==> config.mk <==
export PLATFORM = ihp-sg13g2
export DESIGN_NAME = flt_pack
export DESIGN_NICKNAME = d
export VERILOG_FILES = /design/src/rtl/flt_pack.sv
export SDC_FILE = /design/constraint.sdc
export NUM_CORES = 1
export LEC_CHECK = 0
export BUFFER_PORTS_ARGS = -buffer_cell sg13g2_buf_2
export CAP_MARGIN = 20
export CORE_ASPECT_RATIO = 0.5
export CORE_MARGIN = 20
export CORE_UTILIZATION = 40
export CTS_CLUSTER_SIZE = 8
export DETAILED_ROUTE_END_ITERATION = 6
export HOLD_SLACK_MARGIN = 0.06
export PLACE_DENSITY = 0.74
export REMOVE_ABC_BUFFERS = 1
export SLEW_MARGIN = 20
export SYNTH_ARGS = -nofsm -noshare
export SYNTH_HDL_FRONTEND = slang
export SYNTH_SLANG_ARGS = --single-unit
==> constraint.sdc <==
create_clock -name clk -period 1.6 [get_ports clk]
set_input_delay 0.24 -clock clk [delete_from_list [all_inputs] [get_ports clk]]
set_output_delay 0.24 -clock clk [all_outputs]
set_load 0.01 [all_outputs]
==> src/rtl/flt_pack.sv <==
// flt_pack: serializes a filtered-scanline word stream into a zlib-payload byte stream,
//   optionally followed by the big-endian Adler-32 trailer of the emitted bytes.
// Latency: combinational FIFO-head -> byte path; state/counters/checksum update on the handshake edge.
// Backpressure: byt_rdy_i=0 holds byt_dat_o and all state; an empty FIFO drops byt_val_o and holds state.
//
// Ports:
//   clk, rstn             clock; synchronous active-high reset
//   cfg_w_i, cfg_h_i      image width (pixels) / height (rows), both >= 1
//   start_i / done_o      start pulse (IDLE only) / pulse on the final byte handshake
//   fifo_flt_*            show-ahead FIFO: empty flag, head word, pop strobe
//   byt_val_o/_dat_o/_rdy_i  byte stream with valid/ready handshake
//   adler_o               running Adler-32 {b, a}
// Build option: define FLT_PACK_ADLER_EN to include the checksum and its 4-byte trailer.

`ifndef SIZE_W_WD
`define SIZE_W_WD 16
`endif
`ifndef SIZE_H_WD
`define SIZE_H_WD 16
`endif
`ifndef DATA_PXL_WD
`define DATA_PXL_WD 32
`endif

module flt_pack (
  input  logic                    clk,
  input  logic                    rstn,
  input  logic [`SIZE_W_WD-1:0]   cfg_w_i,
  input  logic [`SIZE_H_WD-1:0]   cfg_h_i,
  input  logic                    start_i,
  output logic                    done_o,
  input  logic                    fifo_flt_empty_i,
  input  logic [`DATA_PXL_WD-1:0] fifo_flt_rd_dat_i,
  output logic                    fifo_flt_rd_val_o,
  output logic                    byt_val_o,
  output logic [7:0]              byt_dat_o,
  input  logic                    byt_rdy_i,
  output logic [31:0]             adler_o
);

  localparam int WW = `SIZE_W_WD;
  localparam int HW = `SIZE_H_WD;

  typedef enum logic [1:0] {IDLE, TYP, PXL, ADL} state_t;

  state_t          r_state;
  logic [WW-1:0]   r_cnt_w;
  logic [HW-1:0]   r_cnt_h;
  logic [1:0]      r_cnt_b;

  logic            w_byt_val;
  logic [7:0]      w_byt_dat;
  logic            w_hs;
  logic            w_last_b;
  logic            w_last_px;
  logic            w_last_row;
  logic [31:0]     w_adler;

`ifdef FLT_PACK_ADLER_EN
  logic [15:0]     r_adl_a;
  logic [15:0]     r_adl_b;
  logic [16:0]     w_a_sum;
  logic [15:0]     w_a_nxt;
  logic [16:0]     w_b_sum;
  logic [15:0]     w_b_nxt;

  // Both running sums stay below 65521, so one byte (or one a') can overshoot
  // the modulus at most once; a single conditional subtract is enough. The
  // subtraction is done on the low 16 bits: modulo 2^16 it gives the same result.
  assign w_a_sum = {1'b0, r_adl_a} + {9'd0, w_byt_dat};
  assign w_a_nxt = (w_a_sum >= 17'd65521) ? (w_a_sum[15:0] - 16'd65521) : w_a_sum[15:0];
  assign w_b_sum = {1'b0, r_adl_b} + {1'b0, w_a_nxt};
  assign w_b_nxt = (w_b_sum >= 17'd65521) ? (w_b_sum[15:0] - 16'd65521) : w_b_sum[15:0];
  assign w_adler = {r_adl_b, r_adl_a};
`else
  assign w_adler = 32'h0000_0001;
`endif

  assign w_last_b   = (r_cnt_b == 2'd3);
  assign w_last_px  = (r_cnt_w == cfg_w_i - WW'(1));
  assign w_last_row = (r_cnt_h == cfg_h_i - HW'(1));

  // Byte source mux. Kept combinational so byt_val_o tracks the show-ahead
  // empty flag in the same cycle; reset forces everything quiet immediately.
  always_comb begin
    w_byt_val = 1'b0;
    w_byt_dat = 8'h00;
    case (r_state)
      TYP: begin
        w_byt_val = !fifo_flt_empty_i;
        w_byt_dat = fifo_flt_rd_dat_i[31:24];
      end
      PXL: begin
        w_byt_val = !fifo_flt_empty_i;
        w_byt_dat = fifo_flt_rd_dat_i[{r_cnt_b, 3'b000} +: 8];
      end
`ifdef FLT_PACK_ADLER_EN
      ADL: begin
        w_byt_val = 1'b1;
        case (r_cnt_b)
          2'd0:    w_byt_dat = w_adler[31:24];
          2'd1:    w_byt_dat = w_adler[23:16];
          2'd2:    w_byt_dat = w_adler[15:8];
          default: w_byt_dat = w_adler[7:0];
        endcase
      end
`endif
      default: ;
    endcase
    if (rstn) begin
      w_byt_val = 1'b0;
      w_byt_dat = 8'h00;
    end
  end

  assign w_hs = w_byt_val && byt_rdy_i;

  // Pop only on the handshake that consumes the last byte of the head word;
  // w_byt_val already implies the FIFO is not empty in TYP/PXL.
  assign fifo_flt_rd_val_o = w_hs && ((r_state == TYP) || ((r_state == PXL) && w_last_b));

`ifdef FLT_PACK_ADLER_EN
  assign done_o = w_hs && (r_state == ADL) && w_last_b;
`else
  assign done_o = w_hs && (r_state == PXL) && w_last_b && w_last_px && w_last_row;
`endif

  assign byt_val_o = w_byt_val;
  assign byt_dat_o = w_byt_dat;
  assign adler_o   = w_adler;

  always_ff @(posedge clk) begin
    if (rstn) begin
      r_state <= IDLE;
      r_cnt_w <= '0;
      r_cnt_h <= '0;
      r_cnt_b <= '0;
`ifdef FLT_PACK_ADLER_EN
      r_adl_a <= 16'd1;
      r_adl_b <= 16'd0;
`endif
    end else begin
      case (r_state)
        IDLE: begin
          if (start_i) begin
            r_state <= TYP;
            r_cnt_w <= '0;
            r_cnt_h <= '0;
            r_cnt_b <= '0;
`ifdef FLT_PACK_ADLER_EN
            r_adl_a <= 16'd1;
            r_adl_b <= 16'd0;
`endif
          end
        end
        TYP: begin
          if (w_hs) begin
            r_state <= PXL;
            r_cnt_w <= '0;
            r_cnt_b <= '0;
`ifdef FLT_PACK_ADLER_EN
            r_adl_a <= w_a_nxt;
            r_adl_b <= w_b_nxt;
`endif
          end
        end
        PXL: begin
          if (w_hs) begin
`ifdef FLT_PACK_ADLER_EN
            r_adl_a <= w_a_nxt;
            r_adl_b <= w_b_nxt;
`endif
            if (w_last_b) begin
              r_cnt_b <= '0;
              if (w_last_px) begin
                r_cnt_w <= '0;
                if (w_last_row) begin
                  r_cnt_h <= '0;
`ifdef FLT_PACK_ADLER_EN
                  r_state <= ADL;
`else
                  r_state <= IDLE;
`endif
                end else begin
                  r_cnt_h <= r_cnt_h + HW'(1);
                  r_state <= TYP;
                end
              end else begin
                r_cnt_w <= r_cnt_w + WW'(1);
              end
            end else begin
              r_cnt_b <= r_cnt_b + 2'd1;
            end
          end
        end
`ifdef FLT_PACK_ADLER_EN
        ADL: begin
          if (w_hs) begin
            if (w_last_b) begin
              r_cnt_b <= '0;
              r_state <= IDLE;
            end else begin
              r_cnt_b <= r_cnt_b + 2'd1;
            end
          end
        end
`endif
        default: r_state <= IDLE;
      endcase
    end
  end

endmodule

==> results.toml, run 1 <==
[run_status]
outcome = "complete, but fails checks"
violations = "setup timing"

[grt]
grt-ovfl-total = 0
grt_max_degree = 9
track_usage_pct = 7.15
antenna_found_initial = 0
grt_pass1_vias = 3939
grt_pass1_wl_um = 24400

[yosys]
synth_mux_area_share_pct = 4.79
syn_avg_cell_area_um2 = 12.9
syn_area_mm2 = 0.00643
synth-compound-area-share_pct = 15.8
synth_cells = 498
ys_top_cells_by_count = "nor2_1, buf_1, o21ai_1"
yosys.area.top_type_share_pct = 27.4
ys_types = 36
synth-seq-cells = 36
synth_simple_gate_area_share_pct = 32.4
synth_comb_area_leader = "simple AND/OR/NAND/NOR gates"
synth_ff_type = "dfrbpq_1"
synth.most_common_cell = "nor2_1"
synthTopCellsByArea = "dfrbpq_1, nor2_1, buf_1"
ys_seq_area_share_pct = 27.4
yosys_warnings = 1
yosysTopAreaCell = "dfrbpq_1"
synth_xor_area_share_pct = 9.02

[route]
drtIter0Drc = 271
vias_per_cell = 5.45
drc_errors = 0
highest_layer = "Metal5"
drt-total-wl_um = 15200
wl_metal4_um = 463
avgRoutedWirePerCell_um = 21.0
detail-route-antenna-nets = 0
wl_metal2_um = 8870
wl_metal3_um = 5810
vias = 3932
dr.pass1.iters = 4

[place]
place.gp.congestion = 0.506
post_dp_cell_area_mm2 = 0.00808
pre_cts_ws_ns = -0.360
port_buffers = 79
place_hpwl_um = 12900
placed_cells = 702

[power]
p_comb_share_pct = 15.9
power_frac_clock_pct = 29.6
p_per_area_mw_per_mm2 = 263
swShare_pct = 19.4
leakagePower_nw = 475
pwr-share-seq_pct = 54.5
switchingPower_mw = 0.439
intPower_mw = 1.82
peakVddDrop_mv = 5.77

[timing]
slew_headroom_pct = 89.7
drv_slew = 0
fin_skew_ns = 0.00417
fmax_ghz = 0.550
hold_ws_ns = 0.323
fin_tns_setup_ns = -2.28
drv_fanout = 0
grt_setup_unrepaired = "yes"
worst_slack_ns = -0.217
worstMarginPinSlew_ns = 0.259
hold_viol_final = 0
finalSetupViolations = 17
period_share_pct = 114
finalCriticalPeriod_ns = 1.82

[worst_hold_path]
min_path_cells = 2
holdCritStartpoint = "r_cnt_b[1]"
holdPathEnd = "r_cnt_b[1]"
hold_path_class = "flop to flop"

[final_layout]
diodes = 0
drive_gt1_share_pct = 19.1
area_growth_pct = 33.4
nets = 789
final_area_mm2 = 0.00858
stdcell_count = 722

[worst_setup_path]
crit_cells = 11
arrival_ns = 1.58
worst_r2r_endpoint = "r_cnt_h[8]"
ff2ff_setup_slack_ns = -0.04
critPathMaxFanout = 3
crit_path_start_kind = "input port"
cp.required_ns = 1.36
r2r-start = "r_cnt_h[3]"
cpMaxStageDelayCell = "or4_1"
slowest_delay_ns = 0.24
end_kind = "output pin"
crit_type = "input port to output pin"
critical-path-top-delay-family = "simple AND/OR/NAND/NOR gates"
critPathBufInv = 4
path_cells = "buf_16 > or4_1 > buf_1 > or4_1 > o21ai_1 > a21oi_1 > a21oi_2 > nand4_1 > buf_2 > nor4_2 > buf_2"
r2r.worst_path.cells = 9

[clock_network]
clock_path_buffers = 2
clock_sinks = 36
numCtsBuffers = 9
cts_tree = "built"
insertion_delay_ns = 0.17
h-tree-depth = 3
cts_hold_buf = 0
cts.clk_slew.worst_paths_ns = 0.02
ctsRootBufferMaster = "buf_8"

[floorplan]
rows = 23
die_y_um = 130
die_area_mm2 = 0.0284
io_pins = 112
nWellTaps = 0
core_mm2 = 0.0156
initial_core_util_pct = 41.3
dieWidth_um = 219

[job]
drv_cap = 0
[metrics by stage]
stage	util, %	power (mW)
CTS	54.4	2.27
detailed placement	51.9	1.58
global placement	51.9	1.57
global route	55.1	2.35
floorplan	-	1.40
finish	55.1	2.26
[area by class of cell]
type                            instances  area, um2
Multi-Input combinational cell        371       4060
Timing Repair Buffer                  209       1890
Clock inverter                          4       21.8
Clock buffer                            9        212
Inverter                               25        138
Sequential cell                        36       1770
Tie cell                               68        494
Fill cell                             915       6980
[cells by family (layout without fill, tap and decap cells)]
logic type / Yosys count / count (layout)
other: 2 / 68
multiplexers: 17 / 17
AO/OA/AOI/OAI: 97 / 97
AND/OR/NAND/NOR: 217 / 217
buffers and inverters: 89 / 247
flip-flops: 36 / 36
XOR/XNOR: 40 / 40
[tightest hold or removal path: stages, from the launching register on]
cell and delay, ns:
dfrbpq_2 0.19, a22oi_1 0.06, nor2_1 0.04
[how the worst max path moves through the flow]
stage,startpoint,end
final,cfg_h_i[3],done_o
after global routing,cfg_h_i[2],done_o
after CTS,cfg_h_i[3],done_o
after detailed placement,cfg_h_i[1],r_cnt_h[8]
after global placement,cfg_h_i[1],done_o
after floorplan,r_state[0],r_cnt_h[2]
[layout by cell type (no fill, tap or decap), types with 4 or more instances in the layout]
master    synthesis  layout
a21oi_1          25      20
nor3_1           16      16
a221oi_1         16      16
a22oi_1          12      12
buf_1            49     107
and3_1            9       8
mux2_1           17      17
nor4_2            4       7
or2_1             6       6
xnor2_1          22      22
tiehi             1      37
nor2b_1          12      12
nand2b_1          7       7
inv_1            25      28
and2_1           13      12
nand2_1          25      23
dfrbpq_1         36      34
o21ai_1          37      37
nand3_1          14      14
nand3b_1          9       9
buf_2            10      91
a21oi_2           2       7
tielo             1      31
and4_1            5       4
nand4_1          22      22
xor2_1           18      18
nor4_1           10       7
a21o_1            5       4
buf_8             1      16
nor2_1           53      53
or4_1             5       5
[per-layer routing]
layer	track usage, %	vias up
Metal5	0	-
Metal4	0	3
Metal3	10.0	92
Metal2	19.7	1696
Metal1	-	2141
[sequential cells by signal, indices dropped and copies added (netlist names)]
| name | count |
|---|---|
| r_cnt_b | 2 |
| r_cnt_h | 16 |
| r_state | 2 |
| r_cnt_w | 16 |
[what timing repair did]
action,4_1_cts,5_1_grt
setup buffers,3,6
cloned,0,0
resized for setup,15,14
endpoints found under the setup margin,17,35
pin swaps,24,21
[power groups by stage]
stage | logic (mW) | registers (mW) | clock network (mW)
floorplan | 0.162 | 1.24 | 0
global placement | 0.329 | 1.24 | 0
detailed placement | 0.336 | 1.24 | 0
CTS | 0.347 | 1.23 | 0.690
global route | 0.401 | 1.23 | 0.720
finish | 0.359 | 1.23 | 0.668
(Power assumes the default switching activity.)
==> run 2: changes to the inputs <==
- CTS_BUF_LIST: unset -> sg13g2_buf_4 sg13g2_buf_8
- SKIP_CTS_REPAIR_TIMING: unset -> 1
==> results.toml, run 2 (synthesis results as in run 1) <==
[floorplan]
core_mm2 = 0.0156
initial_core_util_pct = 41.3
nWellTaps = 0
dieWidth_um = 219
io_pins = 112
die_area_mm2 = 0.0284
rows = 23
die_y_um = 130

[place]
post_dp_cell_area_mm2 = 0.00808
place.gp.congestion = 0.506
port_buffers = 79
pre_cts_ws_ns = -0.360
place_hpwl_um = 12900

[power]
p_total_mw = 2.25
pwr-share-seq_pct = 54.7
leakagePower_nw = 478
swShare_pct = 19.4
intPower_mw = 1.82
peakVddDrop_mv = 6.03
p_per_area_mw_per_mm2 = 266
p_comb_share_pct = 15.7
power_frac_clock_pct = 29.6
switchingPower_mw = 0.436

[worst_setup_path]
endpoint = "done_o"
arrival_ns = 1.64
end_kind = "output pin"
r2r-start = "r_cnt_h[13]"
cp.required_ns = 1.36
worstSetupStartpoint = "cfg_h_i[3]"
ff2ff_setup_slack_ns = -0.04
r2r.worst_path.cells = 12
worst_r2r_endpoint = "r_cnt_h[13]"
critPathMaxFanout = 3
crit_type = "input port to output pin"
crit_path_start_kind = "input port"

[run_status]
violations = "setup timing"
outcome = "complete, but fails checks"

[timing]
fin_skew_ns = 0.00418
grt_setup_unrepaired = "yes"
worstMarginPinSlew_ns = 0.253
worst_slack_ns = -0.279
fmax_ghz = 0.532
period_share_pct = 117
drv_slew = 0
hold_viol_final = 0
drv_fanout = 0
finalCriticalPeriod_ns = 1.88
slew_headroom_pct = 89.9
finalSetupViolations = 17

[route]
detail-route-antenna-nets = 0
drt-total-wl_um = 15200
wl_metal4_um = 463
drtIter0Drc = 228
wl_metal3_um = 5840
dr.pass1.iters = 4
wl_metal2_um = 8870
vias = 3923
drc_errors = 0
vias_per_cell = 5.44
avgRoutedWirePerCell_um = 21.0

[grt]
grt_pass1_wl_um = 24200
grt-ovfl-total = 0
antenna_found_initial = 0
grt_pass1_vias = 3938
grt_max_degree = 9
track_usage_pct = 7.08

[final_layout]
reg_top3 = "r_cnt_h (16), r_cnt_w (16)"
mostFrequentLayoutCells = "buf_1, buf_2, nor2_1, o21ai_1, tiehi"
final_area_mm2 = 0.00847
nets = 788
drive_gt1_share_pct = 18.0
area_growth_pct = 31.7
diodes = 0
final_common_cell = "buf_1"

[clock_network]
clock_path_buffers = 2
clock_sinks = 36
h-tree-depth = 3
cts.clk_slew.worst_paths_ns = 0.02
insertion_delay_ns = 0.17
cts_tree = "built"
numCtsBuffers = 9
ctsRootBufferMaster = "buf_8"

[worst_hold_path]
min_path_cells = 2
holdCritStartpoint = "r_cnt_b[1]"
hold_path_class = "flop to flop"

[job]
drv_cap = 0
[run 2: worst max-delay path: stages]
cell and delay (ns):
buf_16 0.06, or4_1 0.23, buf_2 0.10, or4_1 0.21
o21ai_1 0.11, a21oi_1 0.11, a21oi_2 0.09, nand4_1 0.12
buf_2 0.13, nor4_2 0.12, buf_2 0.12
[run 2: worst min path at each step]
stage                  to
2_1_floorplan  r_cnt_b[0]
3_3_place_gp   r_cnt_b[1]
3_5_place_dp   r_cnt_b[1]
4_1_cts        r_state[0]
5_1_grt        r_cnt_b[1]
6_report       r_cnt_b[1]
[run 2: metal layers]
layer | vias up | GRT usage (%) | share of wire [%]
Metal5 | - | 0 | 0
Metal4 | 0 | 0 | 3.1
Metal2 | 1691 | 19.5 | 58
Metal1 | 2140 | - | -
Metal3 | 92 | 9.95 | 38
[run 2: through the flow]
step,TNS (ns),hold slack [ns],std cells,utilization (%)
global route,-3.98,0.343,721,54.4
CTS,-2.34,0.322,715,53.4
detailed placement,-7.09,0.321,702,51.9
global placement,-5.59,0.323,702,51.9
floorplan,-2.05,0.296,500,-
finish,-2.01,0.323,721,54.4
[run 2: final cells by class]
| cell class | instances | area (um2) |
|---|---|---|
| tie cells | 68 | 494 |
| clock buffers | 9 | 212 |
| inverters | 25 | 138 |
| flip-flops and latches | 36 | 1770 |
| fillers | 923 | 7090 |
| multi-input cells | 371 | 4030 |
| repair buffers | 208 | 1810 |
| clock inverters | 4 | 21.8 |
[run 2: power groups by stage]
stage | Sequential [mW] | Clock [mW] | Combinational (mW)
global placement | 1.24 | 0 | 0.329
finish | 1.23 | 0.667 | 0.354
CTS | 1.23 | 0.690 | 0.337
global route | 1.23 | 0.720 | 0.394
detailed placement | 1.24 | 0 | 0.336
floorplan | 1.24 | 0 | 0.162
==> run 3: changes to the inputs <==
- PLACE_DENSITY: 0.74 -> 0.64
==> results.toml, run 3 (synthesis results as in run 1) <==
[run_status]
outcome = "complete, but fails checks"
violations = "setup timing"

[worst_setup_path]
worst_r2r_endpoint = "r_cnt_h[11]"
critPathMaxFanout = 3
ff2ff_setup_slack_ns = 0
r2r-start = "r_cnt_w[2]"
end_kind = "output pin"
crit_path_start_kind = "input port"
cp.required_ns = 1.36
crit_type = "input port to output pin"
r2r.worst_path.cells = 9
arrival_ns = 1.60

[final_layout]
final_common_cell = "buf_1"
mostFrequentLayoutCells = "buf_1, buf_2, nor2_1, o21ai_1, tiehi"
reg_top3 = "r_cnt_h (16), r_cnt_w (16)"
fin_util_pct = 56.6
diodes = 0
area_growth_pct = 36.8
drive_gt1_share_pct = 21.6
nets = 799

[route]
vias_per_cell = 5.35
drt-total-wl_um = 15200
highest_layer = "Metal4"
wl_metal2_um = 8470
drtIter0Drc = 205
dr.pass1.iters = 4
wl_metal4_um = 291
drc_errors = 0
detail-route-antenna-nets = 0
avgRoutedWirePerCell_um = 20.7
vias = 3914
wl_metal3_um = 6420

[timing]
worst_slack_ns = -0.239
finalCriticalPeriod_ns = 1.84
drv_fanout = 0
worstMarginPinSlew_ns = 0.222
slew_headroom_pct = 91.2
fmax_ghz = 0.544
hold_viol_final = 0
fin_tns_setup_ns = -2.43
drv_slew = 0
grt_setup_unrepaired = "yes"
period_share_pct = 115
fin_skew_ns = 0.00276
hold_ws_ns = 0.331
finalSetupViolations = 17

[clock_network]
insertion_delay_ns = 0.17
numCtsBuffers = 9
cts_tree = "built"
cts.clk_slew.worst_paths_ns = 0.03
h-tree-depth = 3
clock_path_buffers = 2
clock_sinks = 36
ctsRootBufferMaster = "buf_8"

[grt]
track_usage_pct = 6.96
grt-ovfl-total = 0
grt_pass1_wl_um = 23700
grt_max_degree = 9
grt_pass1_vias = 4029
antenna_found_initial = 0

[floorplan]
dieWidth_um = 219
die_y_um = 130
initial_core_util_pct = 41.3
rows = 23
io_pins = 112
die_area_mm2 = 0.0284
core_mm2 = 0.0156
nWellTaps = 0

[worst_hold_path]
holdCritStartpoint = "rstn"
holdPathEnd = "r_state[0]"
hold_path_class = "input port to flop"
min_path_cells = 3

[power]
peakVddDrop_mv = 5.78
p_per_area_mw_per_mm2 = 261
leakagePower_nw = 464

[place]
place_hpwl_um = 12400
port_buffers = 79
place.gp.congestion = 0.507

[job]
drv_cap = 0
[run 3: changes by cell type in the layout (fill, tap and decap cells not counted), sizes merged]
cell / before / now
buf: 217 / 228
[run 3: per-stage QoR]
| stage | setup slack [ns] | power [mW] | std cells | instance area [um2] |
|---|---|---|---|---|
| finish | -0.239 | 2.30 | 732 | 8800 |
| global route | -0.342 | 2.39 | 732 | 8800 |
| floorplan | -0.128 | 1.40 | 500 | 6380 |
| CTS | -0.334 | 2.28 | 719 | 8340 |
| detailed placement | -0.329 | 1.57 | 706 | 8100 |
| global placement | -0.306 | 1.57 | 706 | 8100 |
[run 3: area by class of cell]
type / instances / area, um2
Tie cell: 68 / 494
Clock inverter: 4 / 21.8
Inverter: 25 / 138
Sequential cell: 36 / 1760
Fill cell: 923 / 6760
Timing Repair Buffer: 219 / 2030
Multi-Input combinational cell: 371 / 4140
Clock buffer: 9 / 212
[run 3: worst max-delay path by stage]
stage                           from  slack (ns)  depth (start not counted)         end
after global placement    cfg_h_i[1]       -0.31                         10      done_o
after CTS                 cfg_h_i[1]       -0.33                          9      done_o
after global routing      cfg_h_i[3]       -0.34                         11      done_o
after floorplan           r_state[0]       -0.13                          8  r_cnt_h[2]
after detailed placement  cfg_h_i[1]       -0.33                          9      done_o
final                     cfg_h_i[3]       -0.24                         11      done_o
[run 3: critical path: stages]
cell and delay (ns):
buf_16 0.06, or4_1 0.23, buf_2 0.10, or4_1 0.22, o21ai_1 0.10, a21oi_1 0.09, a21oi_2 0.08, nand4_1 0.14
buf_4 0.12, nor4_2 0.11, buf_2 0.12
[run 3: where the power goes]
part           internal (mW)  total [mW]  switching (mW)
combinational          0.182       0.376           0.194
sequential              1.23        1.23         0.00437
clock                  0.420       0.690           0.269
total                   1.83        2.30           0.467
[run 3: layer usage]
layer   GRT usage [%]  vias to the layer above
Metal5              0                        -
Metal4              0                        0
Metal3           11.2                       52
Metal2           17.3                     1712
Metal1              -                     2150
